<file path="src/rtl/bus_arbiter.sv">
// bus_arbiter: two-master round-robin arbiter sequencing single-cycle rom/ram/uart accesses
module bus_arbiter #(
    parameter logic [3:0] ROM_REGION  = 4'h0,
    parameter logic [3:0] RAM_REGION  = 4'h1,
    parameter logic [3:0] UART_REGION = 4'h2
) (
    input  logic        clk_i,
    input  logic        rst_i,
    input  logic        m0_req_i,
    input  logic        m0_we_i,
    input  logic [31:0] m0_addr_i,
    input  logic [31:0] m0_wdata_i,
    input  logic [1:0]  m0_hb_i,
    output logic        m0_ack_o,
    output logic        m0_err_o,
    output logic [31:0] m0_rdata_o,
    input  logic        m1_req_i,
    input  logic        m1_we_i,
    input  logic [31:0] m1_addr_i,
    input  logic [31:0] m1_wdata_i,
    input  logic [1:0]  m1_hb_i,
    output logic        m1_ack_o,
    output logic        m1_err_o,
    output logic [31:0] m1_rdata_o,
    output logic [31:0] bus_addr_o,
    output logic [31:0] bus_data_o,
    output logic        bus_we_o,
    output logic [1:0]  bus_hb_o,
    output logic [2:0]  bus_cs_o,
    input  logic [31:0] rom_data_i,
    input  logic [31:0] ram_data_i,
    input  logic [31:0] uart_data_i,
    output logic        owner_o
);
    typedef enum logic [1:0] {IDLE, ACCESS, RESP} state_t;
    state_t state;
    logic ptr, win, win_we, lat_we;
    logic [31:0] win_addr, rd_mux;
    logic [2:0] win_cs;

    // pick the winner, decode its address region and mux the selected slave's read data
    always_comb begin
        win      = (m0_req_i && m1_req_i) ? ptr : m1_req_i;
        win_we   = win ? m1_we_i : m0_we_i;
        win_addr = win ? m1_addr_i : m0_addr_i;
        win_cs   = (win_addr[31:28] == ROM_REGION)  ? 3'b001 :
                   (win_addr[31:28] == RAM_REGION)  ? 3'b010 :
                   (win_addr[31:28] == UART_REGION) ? 3'b100 : 3'b000;
        rd_mux   = lat_we      ? '0 :
                   bus_cs_o[0] ? rom_data_i :
                   bus_cs_o[1] ? ram_data_i :
                   bus_cs_o[2] ? uart_data_i : '0;
    end

    // grant in IDLE, drive the bus for one ACCESS cycle, pulse the owner's ack in RESP
    always_ff @(posedge clk_i or posedge rst_i) begin
        if (rst_i) begin
            state      <= IDLE;
            ptr        <= 1'b0;
            owner_o    <= 1'b0;
            lat_we     <= 1'b0;
            bus_addr_o <= '0;
            bus_data_o <= '0;
            bus_hb_o   <= '0;
            bus_cs_o   <= '0;
            bus_we_o   <= 1'b0;
            m0_ack_o   <= 1'b0;
            m0_err_o   <= 1'b0;
            m0_rdata_o <= '0;
            m1_ack_o   <= 1'b0;
            m1_err_o   <= 1'b0;
            m1_rdata_o <= '0;
        end else begin
            case (state)
                IDLE: if (m0_req_i || m1_req_i) begin
                    state      <= ACCESS;
                    owner_o    <= win;
                    lat_we     <= win_we;
                    bus_addr_o <= win_addr;
                    bus_data_o <= win ? m1_wdata_i : m0_wdata_i;
                    bus_hb_o   <= win ? m1_hb_i : m0_hb_i;
                    bus_cs_o   <= win_cs;
                    bus_we_o   <= win_we && |win_cs;
                end
                ACCESS: begin
                    state    <= RESP;
                    bus_cs_o <= '0;
                    bus_we_o <= 1'b0;
                    if (owner_o) begin
                        m1_rdata_o <= rd_mux;
                        m1_ack_o   <= 1'b1;
                        m1_err_o   <= ~|bus_cs_o;
                    end else begin
                        m0_rdata_o <= rd_mux;
                        m0_ack_o   <= 1'b1;
                        m0_err_o   <= ~|bus_cs_o;
                    end
                end
                RESP: begin
                    state    <= IDLE;
                    ptr      <= ~owner_o;
                    m0_ack_o <= 1'b0;
                    m0_err_o <= 1'b0;
                    m1_ack_o <= 1'b0;
                    m1_err_o <= 1'b0;
                end
                default: state <= IDLE;
            endcase
        end
    end
endmodule

</file>
<file path="config.mk">
export PLATFORM = ihp-sg13g2
export DESIGN_NAME = bus_arbiter
export DESIGN_NICKNAME = d
export VERILOG_FILES = /design/src/rtl/bus_arbiter.sv
export SDC_FILE = /design/constraint.sdc
export NUM_CORES = 1
export LEC_CHECK = 0
export BUFFER_PORTS_ARGS = -buffer_cell sg13g2_buf_2
export CAP_MARGIN = 20
export CORE_ASPECT_RATIO = 0.75
export CORE_MARGIN = 20
export CORE_UTILIZATION = 30
export CTS_CLUSTER_DIAMETER = 80
export DETAILED_ROUTE_END_ITERATION = 7
export GPL_TIMING_DRIVEN = 0
export PLACE_DENSITY = 0.65
export RECOVER_POWER = 25
export SYNTH_ARGS = -nofsm -noshare
export SYNTH_HDL_FRONTEND = slang
export SYNTH_SLANG_ARGS = --single-unit
</file>
<file path="constraint.sdc">
create_clock -name clk_i -period 4.27 [get_ports clk_i]
set_clock_uncertainty 0.05 [all_clocks]
set_input_delay 0.6405 -clock clk_i [delete_from_list [all_inputs] [get_ports clk_i]]
set_output_delay 0.6405 -clock clk_i [all_outputs]
set_load 0.05 [all_outputs]
</file>
==> flow_summary.json, run 1 <==
{
  "die_h_microns": 218.9,
  "initial_core_util_pct": 30.91,
  "synth_top_flop_cell": "dfrbpq_1",
  "dr.pass1.iters": 4,
  "rows": 46,
  "yosys_warnings": 1,
  "crit_family": "buffers and inverters",
  "synth.avg_cell_area_sq_um": 23.69,
  "antenna_found_initial": 0,
  "cts_hold_buf": 0,
  "io_pins": 373,
  "min_period_ns": 2.080,
  "grt_max_degree": 17,
  "path_cells": "buf_1 > nor2b_1 > nor2_2 > buf_1 > buf_1 > buf_1 > buf_16 > buf_1 > mux2_1 > mux2_1",
  "final_core_util_pct": 43.70,
  "post-cts-setup-buffer-count": 0,
  "crit_required_ns": 4.47,
  "ant_nets": 0,
  "numPortBuffers": 371,
  "worstPathMaxFanout": 8,
  "critPathLaunchType": "primary input",
  "fanout_violations": 1,
  "area_growth_pct": 41.39,
  "tapCellCount": 0,
  "cts_buffer_depth": 3,
  "critical_path_class": "primary input to flop",
  "gp_congestion": 0.5653,
  "outcome": "complete, but fails checks",
  "timing.final.crit_share_pct": 48.72,
  "avgViaCountPerCell": 5.778,
  "yosys.area.top_type_share_pct": 54.75,
  "hold_ws_ns": 0.2528,
  "cts_inserted_buffers": 49,
  "core_area_sq_um": 41400,
  "hold_viol": 0,
  "netlist_instances": 540,
  "routed_wl_mm": 39.36,
  "clkLatencyLatePin_ns": 0.37,
  "layout-drive-gt1-share_pct": 42.68,
  "synth_cell_types": 26,
  "drc": 0,
  "power.total_mw": 6.783,
  "yosysMostFrequentCell": "mux2_1",
  "slowest_stage": "buf_1",
  "critPathBufInv": 6,
  "synthesis.area_sq_um": 12800,
  "fin_cells": 1038,
  "fillers": 2482,
  "worst_pin_slew_ns": 0.3117,
  "final_nets": 1259,
  "clockRootBuffer": "buf_8",
  "antenna_cells": 0,
  "final-seq-area_sq_um": 7005,
  "synth_nets": 774,
  "violations": "max-fanout violations",
  "power.leakage_nw": 1594,
  "rsz0062_at_grt": "no",
  "yosys-top-cells-count": "mux2_1, dfrbpq_1, nor2b_1",
  "multi_input_area_sq_um": 5097,
  "setup_viol_count_final": 0,
  "hold_class": "flop to flop",
  "synth_seq_area_share_pct": 54.75,
  "synth_seq_cells": 143,
  "synthTopCellsByArea": "dfrbpq_1, mux2_1, a221oi_1",
  "grt.overflow.total": 0,
  "max_cap_viol_count": 0,
  "grt_first_pass_wirelength_mm": 55.35,
  "wire_per_inst_microns": 37.92,
  "dp.cells": 974,
  "yosys.area.top_type": "dfrbpq_1",
  "grt.total_usage_pct": 8.265,
  "powerDensity_nw_per_um2": 374.9,
  "timing.slew.headroom_pct": 87.57,
  "critPathMostFrequentCell": "buf_1",
  "slowest_delay_ns": 0.30,
  "initialDrtViolationCount": 215,
  "cts.htree.levels": 5,
  "ir_worst_vdd_mv": 2.621,
  "fmax_mhz": 480.7,
  "chipWidth_microns": 278.5,
  "cts_tree": "done",
  "grt_pass1_vias": 6642,
  "num_vias": 5998,
  "final_max_slew_viol_count": 0,
  "dp_hpwl_mm": 33.21,
  "dieArea_sq_um": 60940,
  "cp.arrival_ns": 2.28,
  "path_clk_slew_ns": 0.03,
  "cts.sinks": 143,
  "crit_path_end_kind": "flop",
  "cts_resized": 0
}
==> placed cells by master, fill, tap and decap left out <==
cell type	synthesis	final
a21o_1	6	6
a22oi_1	1	1
a221oi_1	35	35
o21ai_1	8	8
nor2_2	1	1
nand2b_1	3	3
nand4_1	1	1
inv_4	1	1
buf_1	13	88
buf_4	14	8
or4_1	1	1
dfrbpq_1	143	143
inv_2	1	1
nor2b_1	36	38
nor2_1	5	5
buf_16	2	17
and2_1	2	2
inv_1	6	21
a21oi_1	8	8
nand2_1	4	4
nor3_1	34	34
nand3_1	2	2
buf_8	7	39
buf_2	9	376
mux2_1	195	195
==> routing by layer <==
metal | wire length, microns | global-route usage (%) | up-vias | part of all wire [%]
Metal1 | - | - | 3079 | -
Metal4 | 821 | 0.04946 | 2 | 2.1
Metal5 | 25 | 0 | - | 0.064
Metal3 | 17590 | 13.75 | 106 | 45
Metal2 | 20920 | 19.87 | 2811 | 53
==> where the power goes <==
group	internal (mW)	switching (mW)
clock	1.12	0.500
combinational	0.990	1.47
sequential	2.53	0.165
==> area by class of cell <==
cell class / instances / share of cell area, %
Buffer: 45 / 2.939
Multi-Input combinational cell: 344 / 28.17
Clock inverter: 15 / 0.4513
Clock buffer: 49 / 8.314
Inverter: 8 / 0.2808
Timing Repair Buffer: 434 / 21.12
Sequential cell: 143 / 38.72
==> tightest hold or removal path, stage by stage, from the launching register on <==
cell and delay, ns:
dfrbpq_1 0.18, nand2_1 0.04, nand2_1 0.05
==> registers in the layout, indices dropped and copies added (netlist names), 2 cells and up <==
register,flops
state,2
bus_addr_o,32
m1_rdata_o,32
bus_hb_o,2
bus_data_o,32
m0_rdata_o,32
bus_cs_o,3
==> cell families (layout without fill, tap and decap cells) <==
group,Yosys count,count (layout),synth area share [%]
flip-flops,143,143,54.75
AO/OA/AOI/OAI,58,58,5.785
multiplexers,195,195,27.65
buffers and inverters,53,551,5.360
AND/OR/NAND/NOR,91,91,6.452
==> path summary, 6_finish.rpt <==
check | startpoint | to | slack, ns | cells past startpoint
setup / recovery | m0_req_i | bus_data_o[12] | 2.19 | 10
hold / removal | m1_ack_o | m1_ack_o | 0.25 | 2
setup reg to reg | ptr | bus_data_o[12] | 2.39 | 9
hold reg to reg | m1_ack_o | m1_ack_o | 0.25 | 2
max in group asynchronous | rst_i | m1_rdata_o[11] | 2.81 | 6
min in group asynchronous | rst_i | bus_data_o[30] | 0.75 | 4
==> metrics by stage <==
stage	instance area, sq um	setup WS (ns)	TNS, ns
finish	18090	2.190	0
global route	18090	2.024	0
CTS	18200	2.397	0
detailed placement	16620	2.009	0
global placement	16160	-0.1962	-14.48
floorplan	12800	0.9323	0
Power figures use the tool's default switching activity.
==> run 2, diff against run 1 <==
--- a/config.mk
+++ b/config.mk
@@ -13,7 +13,7 @@
 export CTS_CLUSTER_DIAMETER = 80
 export DETAILED_ROUTE_END_ITERATION = 7
 export GPL_TIMING_DRIVEN = 0
-export PLACE_DENSITY = 0.65
+export PLACE_DENSITY = 0.67
 export RECOVER_POWER = 25
 export SYNTH_ARGS = -nofsm -noshare
 export SYNTH_HDL_FRONTEND = slang
==> constraint.sdc (replaced) <==
create_clock -name clk_i -period 1.8 [get_ports clk_i]
set_clock_uncertainty 0.05 [all_clocks]
set_input_delay 0.27 -clock clk_i [delete_from_list [all_inputs] [get_ports clk_i]]
set_output_delay 0.27 -clock clk_i [all_outputs]
set_load 0.05 [all_outputs]
==> flow_summary.json, run 2 (synthesis results as in run 1) <==
{
  "outcome": "complete, but fails checks",
  "violations": "max-fanout violations",
  "rows": 46,
  "power.leakage_nw": 1596,
  "area_growth_pct": 41.80,
  "final_nets": 1258,
  "critPathLaunchType": "flop",
  "rsz0062_at_grt": "no",
  "metal3WireLength_mm": 18.55,
  "avgViaCountPerCell": 5.888,
  "critical_path_class": "flop to flop",
  "gp_congestion": 0.5756,
  "min_period_ns": 1.669,
  "fmax_mhz": 599.1,
  "timing.slew.headroom_pct": 87.73,
  "route.metal4.wl_microns": 796,
  "slowest_stage": "a221oi_1",
  "num_vias": 6106,
  "internal_power_mw": 11.00,
  "grt.total_usage_pct": 8.378,
  "post-cts-setup-buffer-count": 0,
  "final_common_cell": "buf_2",
  "antenna_cells": 0,
  "clkLatencyLatePin_ns": 0.36,
  "grt.overflow.total": 0,
  "hold_viol": 0,
  "io_pins": 373,
  "clockRootBuffer": "buf_8",
  "slowest_delay_ns": 0.24,
  "wire_per_inst_microns": 38.19,
  "initial_core_util_pct": 30.91,
  "max_cap_viol_count": 0,
  "numPortBuffers": 371,
  "routed_wl_mm": 39.60,
  "fin_setup_tns_ns": 0,
  "fanout_violations": 1,
  "path_clk_slew_ns": 0.03,
  "ant_nets": 0,
  "final_max_slew_viol_count": 0,
  "timing.final.crit_share_pct": 92.72,
  "core_area_sq_um": 41400,
  "clockPowerShare_pct": 23.8,
  "hold_class": "primary input to flop",
  "crit_path_end_kind": "flop",
  "worst_pin_slew_ns": 0.3076,
  "grt_first_pass_wirelength_mm": 56.40,
  "crit_required_ns": 2.00,
  "seq_power_share_pct": 39.8,
  "grt_max_degree": 17,
  "cts.htree.levels": 5,
  "net-switching-power_mw": 5.095,
  "ir_worst_vdd_mv": 7.919,
  "power.total_mw": 16.09,
  "cts.sinks": 143,
  "hold_ws_ns": 0.1282,
  "tapCellCount": 0,
  "fin_cells": 1037,
  "cp.arrival_ns": 1.86,
  "worstPathMaxFanout": 8,
  "drc": 0,
  "cts_buffer_depth": 3,
  "initialDrtViolationCount": 186,
  "wl_metal2_mm": 20.26,
  "switching_share_pct": 31.66,
  "final_core_util_pct": 43.83,
  "setup_viol_count_final": 0,
  "antenna_found_initial": 0,
  "dp.cells": 973,
  "layout-drive-gt1-share_pct": 41.95,
  "dieArea_sq_um": 60940,
  "grt_pass1_vias": 6812,
  "powerDensity_nw_per_um2": 886.9,
  "chipWidth_microns": 278.5,
  "combPwrFrac_pct": 36.4,
  "dp_hpwl_mm": 33.47,
  "path_cells": "nor2b_2 > nor2_2 > buf_4 > buf_16 > buf_1 > buf_16 > buf_1 > a221oi_1 > a21o_1",
  "cts_tree": "done",
  "cts_inserted_buffers": 49,
  "dr.pass1.iters": 4,
  "die_h_microns": 218.9,
  "cts_hold_buf": 0,
  "final_cell_mix": "buf_2, mux2_1, dfrbpq_1"
}
## run 2: final timing paths
| check | from | slack, ns | cells after the start | to |
|---|---|---|---|---|
| worst max-delay path | ptr | 0.13 | 9 | bus_cs_o[2] |
| worst min-delay path | m1_wdata_i[30] | 0.13 | 3 | bus_data_o[30] |
| worst max register to register | ptr | 0.13 | 9 | bus_cs_o[2] |
| worst min register to register | bus_we_o | 0.25 | 2 | bus_we_o |
| max in group asynchronous | rst_i | 0.70 | 6 | bus_data_o[17] |
| min in group asynchronous | rst_i | 0.42 | 4 | m1_rdata_o[31] |
## run 2: layout make-up
cell class / count / area, sq um
inverters: 8 / 50.80
fillers: 2468 / 23250
clock inverters: 15 / 81.65
plain buffers: 45 / 620.5
repair buffers: 433 / 3781
clock buffers: 49 / 1504
flip-flops and latches: 143 / 7005
multi-input cells: 344 / 5100
## run 2: layer usage
metal | global-route usage, % | up-vias | part of all wire (%)
Metal1 | - | 3087 | -
Metal2 | 19.44 | 2926 | 51
Metal3 | 14.53 | 93 | 47
Metal4 | 0 | 0 | 2.0
Metal5 | 0 | - | 0
## run 2: power groups by stage
stage / registers, mW / logic (mW) / clock network [mW]
2_1_floorplan: 8.28 / 2.21 / 0
4_1_cts: 6.42 / 6.00 / 3.89
3_5_place_dp: 6.43 / 5.99 / 0
5_1_grt: 6.51 / 6.21 / 4.04
3_3_place_gp: 6.43 / 5.81 / 0
6_report: 6.40 / 5.86 / 3.83
## run 2: stage by stage
| step | area (sq um) | setup slack [ns] |
|---|---|---|
| CTS | 18200 | 0.08587 |
| finish | 18140 | 0.1310 |
| global route | 18140 | 0.003787 |
| global placement | 16160 | -0.6390 |
| floorplan | 12800 | 0.02628 |
| detailed placement | 16610 | -0.09543 |
## run 2: timing repair
action,4_1_cts,5_1_grt
gates resized for setup,0,1
endpoints found under the hold margin,0,0
endpoints found under the setup margin,0,5
## run 2: critical path: cells and delay by family, from the launching register on
kind	cells	cell delay (ns)
flops	1	0.19
buf+inv	5	0.73
compound gates	2	0.39
simple gates	2	0.17
==> run 3, diff against run 2 <==
--- a/config.mk
+++ b/config.mk
@@ -7,13 +7,12 @@
 export LEC_CHECK = 0
 export BUFFER_PORTS_ARGS = -buffer_cell sg13g2_buf_2
 export CAP_MARGIN = 20
-export CORE_ASPECT_RATIO = 0.75
 export CORE_MARGIN = 20
 export CORE_UTILIZATION = 30
 export CTS_CLUSTER_DIAMETER = 80
 export DETAILED_ROUTE_END_ITERATION = 7
 export GPL_TIMING_DRIVEN = 0
-export PLACE_DENSITY = 0.67
+export PLACE_DENSITY = 0.65
 export RECOVER_POWER = 25
 export SYNTH_ARGS = -nofsm -noshare
 export SYNTH_HDL_FRONTEND = slang
==> constraint.sdc (replaced) <==
create_clock -name clk_i -period 1.58 [get_ports clk_i]
set_clock_uncertainty 0.05 [all_clocks]
set_input_delay 0.237 -clock clk_i [delete_from_list [all_inputs] [get_ports clk_i]]
set_output_delay 0.237 -clock clk_i [all_outputs]
set_load 0.05 [all_outputs]
==> flow_summary.json, run 3 (synthesis results as in run 1) <==
{
  "grt.overflow.total": 0,
  "layout-drive-gt1-share_pct": 44.06,
  "post-cts-setup-buffer-count": 0,
  "ir_worst_vdd_mv": 11.61,
  "crit_path_end_kind": "flop",
  "timing.final.crit_share_pct": 92.18,
  "critPathLaunchType": "flop",
  "final_max_slew_viol_count": 0,
  "powerDensity_nw_per_um2": 1007,
  "outcome": "complete, but fails checks",
  "antenna_found_initial": 0,
  "clkLatencyLatePin_ns": 0.37,
  "min_period_ns": 1.456,
  "routed_wl_mm": 37.42,
  "wire_per_inst_microns": 36.15,
  "die_h_microns": 246.5,
  "worst_pin_slew_ns": 0.3183,
  "cts_tree": "done",
  "dp.cells": 971,
  "grt.total_usage_pct": 7.977,
  "grt_first_pass_wirelength_mm": 53.56,
  "rows": 53,
  "tapCellCount": 0,
  "path_clk_slew_ns": 0.03,
  "worstPathMaxFanout": 8,
  "avgViaCountPerCell": 5.757,
  "violations": "max-fanout violations",
  "drc": 0,
  "power.total_mw": 18.32,
  "crit_required_ns": 1.77,
  "dp_hpwl_mm": 31.37,
  "power.leakage_nw": 1583,
  "core_area_sq_um": 41250,
  "clockRootBuffer": "buf_8",
  "final_common_cell": "buf_2",
  "cts.htree.levels": 5,
  "io_pins": 373,
  "hold_class": "primary input to flop",
  "fillers": 2446,
  "max_cap_viol_count": 0,
  "hold_viol": 0,
  "grt_pass1_vias": 6663,
  "area_growth_pct": 42.14,
  "final_nets": 1256,
  "dieArea_sq_um": 60770,
  "chipWidth_microns": 246.5,
  "cp.arrival_ns": 1.65,
  "cts_buffer_depth": 3,
  "cts.sinks": 143,
  "timing.slew.headroom_pct": 87.30,
  "rsz0062_at_grt": "no",
  "gp_congestion": 0.6289,
  "critical_path_class": "flop to flop",
  "num_vias": 5958,
  "setup_viol_count_final": 0,
  "dr.pass1.iters": 4,
  "ant_nets": 0,
  "numPortBuffers": 371,
  "grt_max_degree": 17,
  "fin_cells": 1035,
  "cts_inserted_buffers": 49,
  "antenna_cells": 0,
  "initialDrtViolationCount": 204,
  "final_cell_mix": "buf_2, mux2_1, dfrbpq_1",
  "fanout_violations": 1,
  "initial_core_util_pct": 31.02,
  "fmax_mhz": 686.6
}
-- run 3: cell types whose count changed in the layout (fill, tap and decap cells not counted), sizes merged --
cell  previous run  this run
buf            527       525
-- run 3: cell type report --
class                           instances  area [sq um]  share of cell area [%]
Sequential cell                       143          7005                   38.52
Multi-Input combinational cell        344          5100                   28.04
Timing Repair Buffer                  431          3805                   20.92
Clock buffer                           49          1504                   8.270
Buffer                                 45         635.0                   3.492
Clock inverter                         15         81.65                  0.4489
Inverter                                8         56.25                  0.3093
-- run 3: per-layer routing --
| layer | GRT usage, % | vias to the layer above | part of all wire, % | wire length [microns] |
|---|---|---|---|---|
| Metal1 | - | 3088 | - | - |
| Metal5 | 0 | - | 0.053 | 20 |
| Metal4 | 0 | 11 | 1.2 | 453 |
| Metal3 | 14.86 | 86 | 52 | 19460 |
| Metal2 | 17.20 | 2773 | 47 | 17490 |
-- run 3: power by group --
part	switching (mW)	total (mW)	internal, mW
logic	3.96	6.68	2.72
registers	0.450	7.29	6.85
clock network	1.31	4.34	3.03
-- run 3: final timing paths --
| path | cells past startpoint | startpoint | end | slack (ns) |
|---|---|---|---|---|
| max | 10 | state[1] | bus_data_o[18] | 0.12 |
| min | 4 | m0_addr_i[28] | bus_we_o | 0.10 |
| max reg2reg | 10 | state[1] | bus_data_o[18] | 0.12 |
| min reg2reg | 2 | m1_ack_o | m1_ack_o | 0.24 |
| max in group asynchronous | 7 | rst_i | bus_data_o[19] | 0.40 |
| min in group asynchronous | 4 | rst_i | m1_rdata_o[4] | 0.37 |
-- run 3: repair_timing --
action                     CTS  global route
setup endpoints to repair   26            18
hold buffers                 0             0
resized for setup            5             3
-- run 3: stage by stage --
step           setup TNS (ns)  cell area (sq um)  setup WS, ns  utilization, %  hold slack (ns)
2_1_floorplan               0              12800        0.4009               -           0.2297
3_3_place_gp                0              16170       0.01668           39.19           0.2278
3_5_place_dp           -6.321              16600       -0.3676           40.24           0.2371
4_1_cts                     0              18200      0.009356           44.11          0.07367
5_1_grt                     0              18190       0.01574           44.09          0.06755
6_report                    0              18190        0.1236           44.09           0.1004
-- run 3: worst max-delay path: stages, from the launching register on --
cell      delay [ns]
dfrbpq_1        0.17
buf_4           0.08
nor2_1          0.09
nand2b_1        0.08
buf_4           0.10
inv_4           0.05
buf_8           0.08
buf_2           0.18
buf_8           0.12
buf_2           0.14
mux2_1          0.19
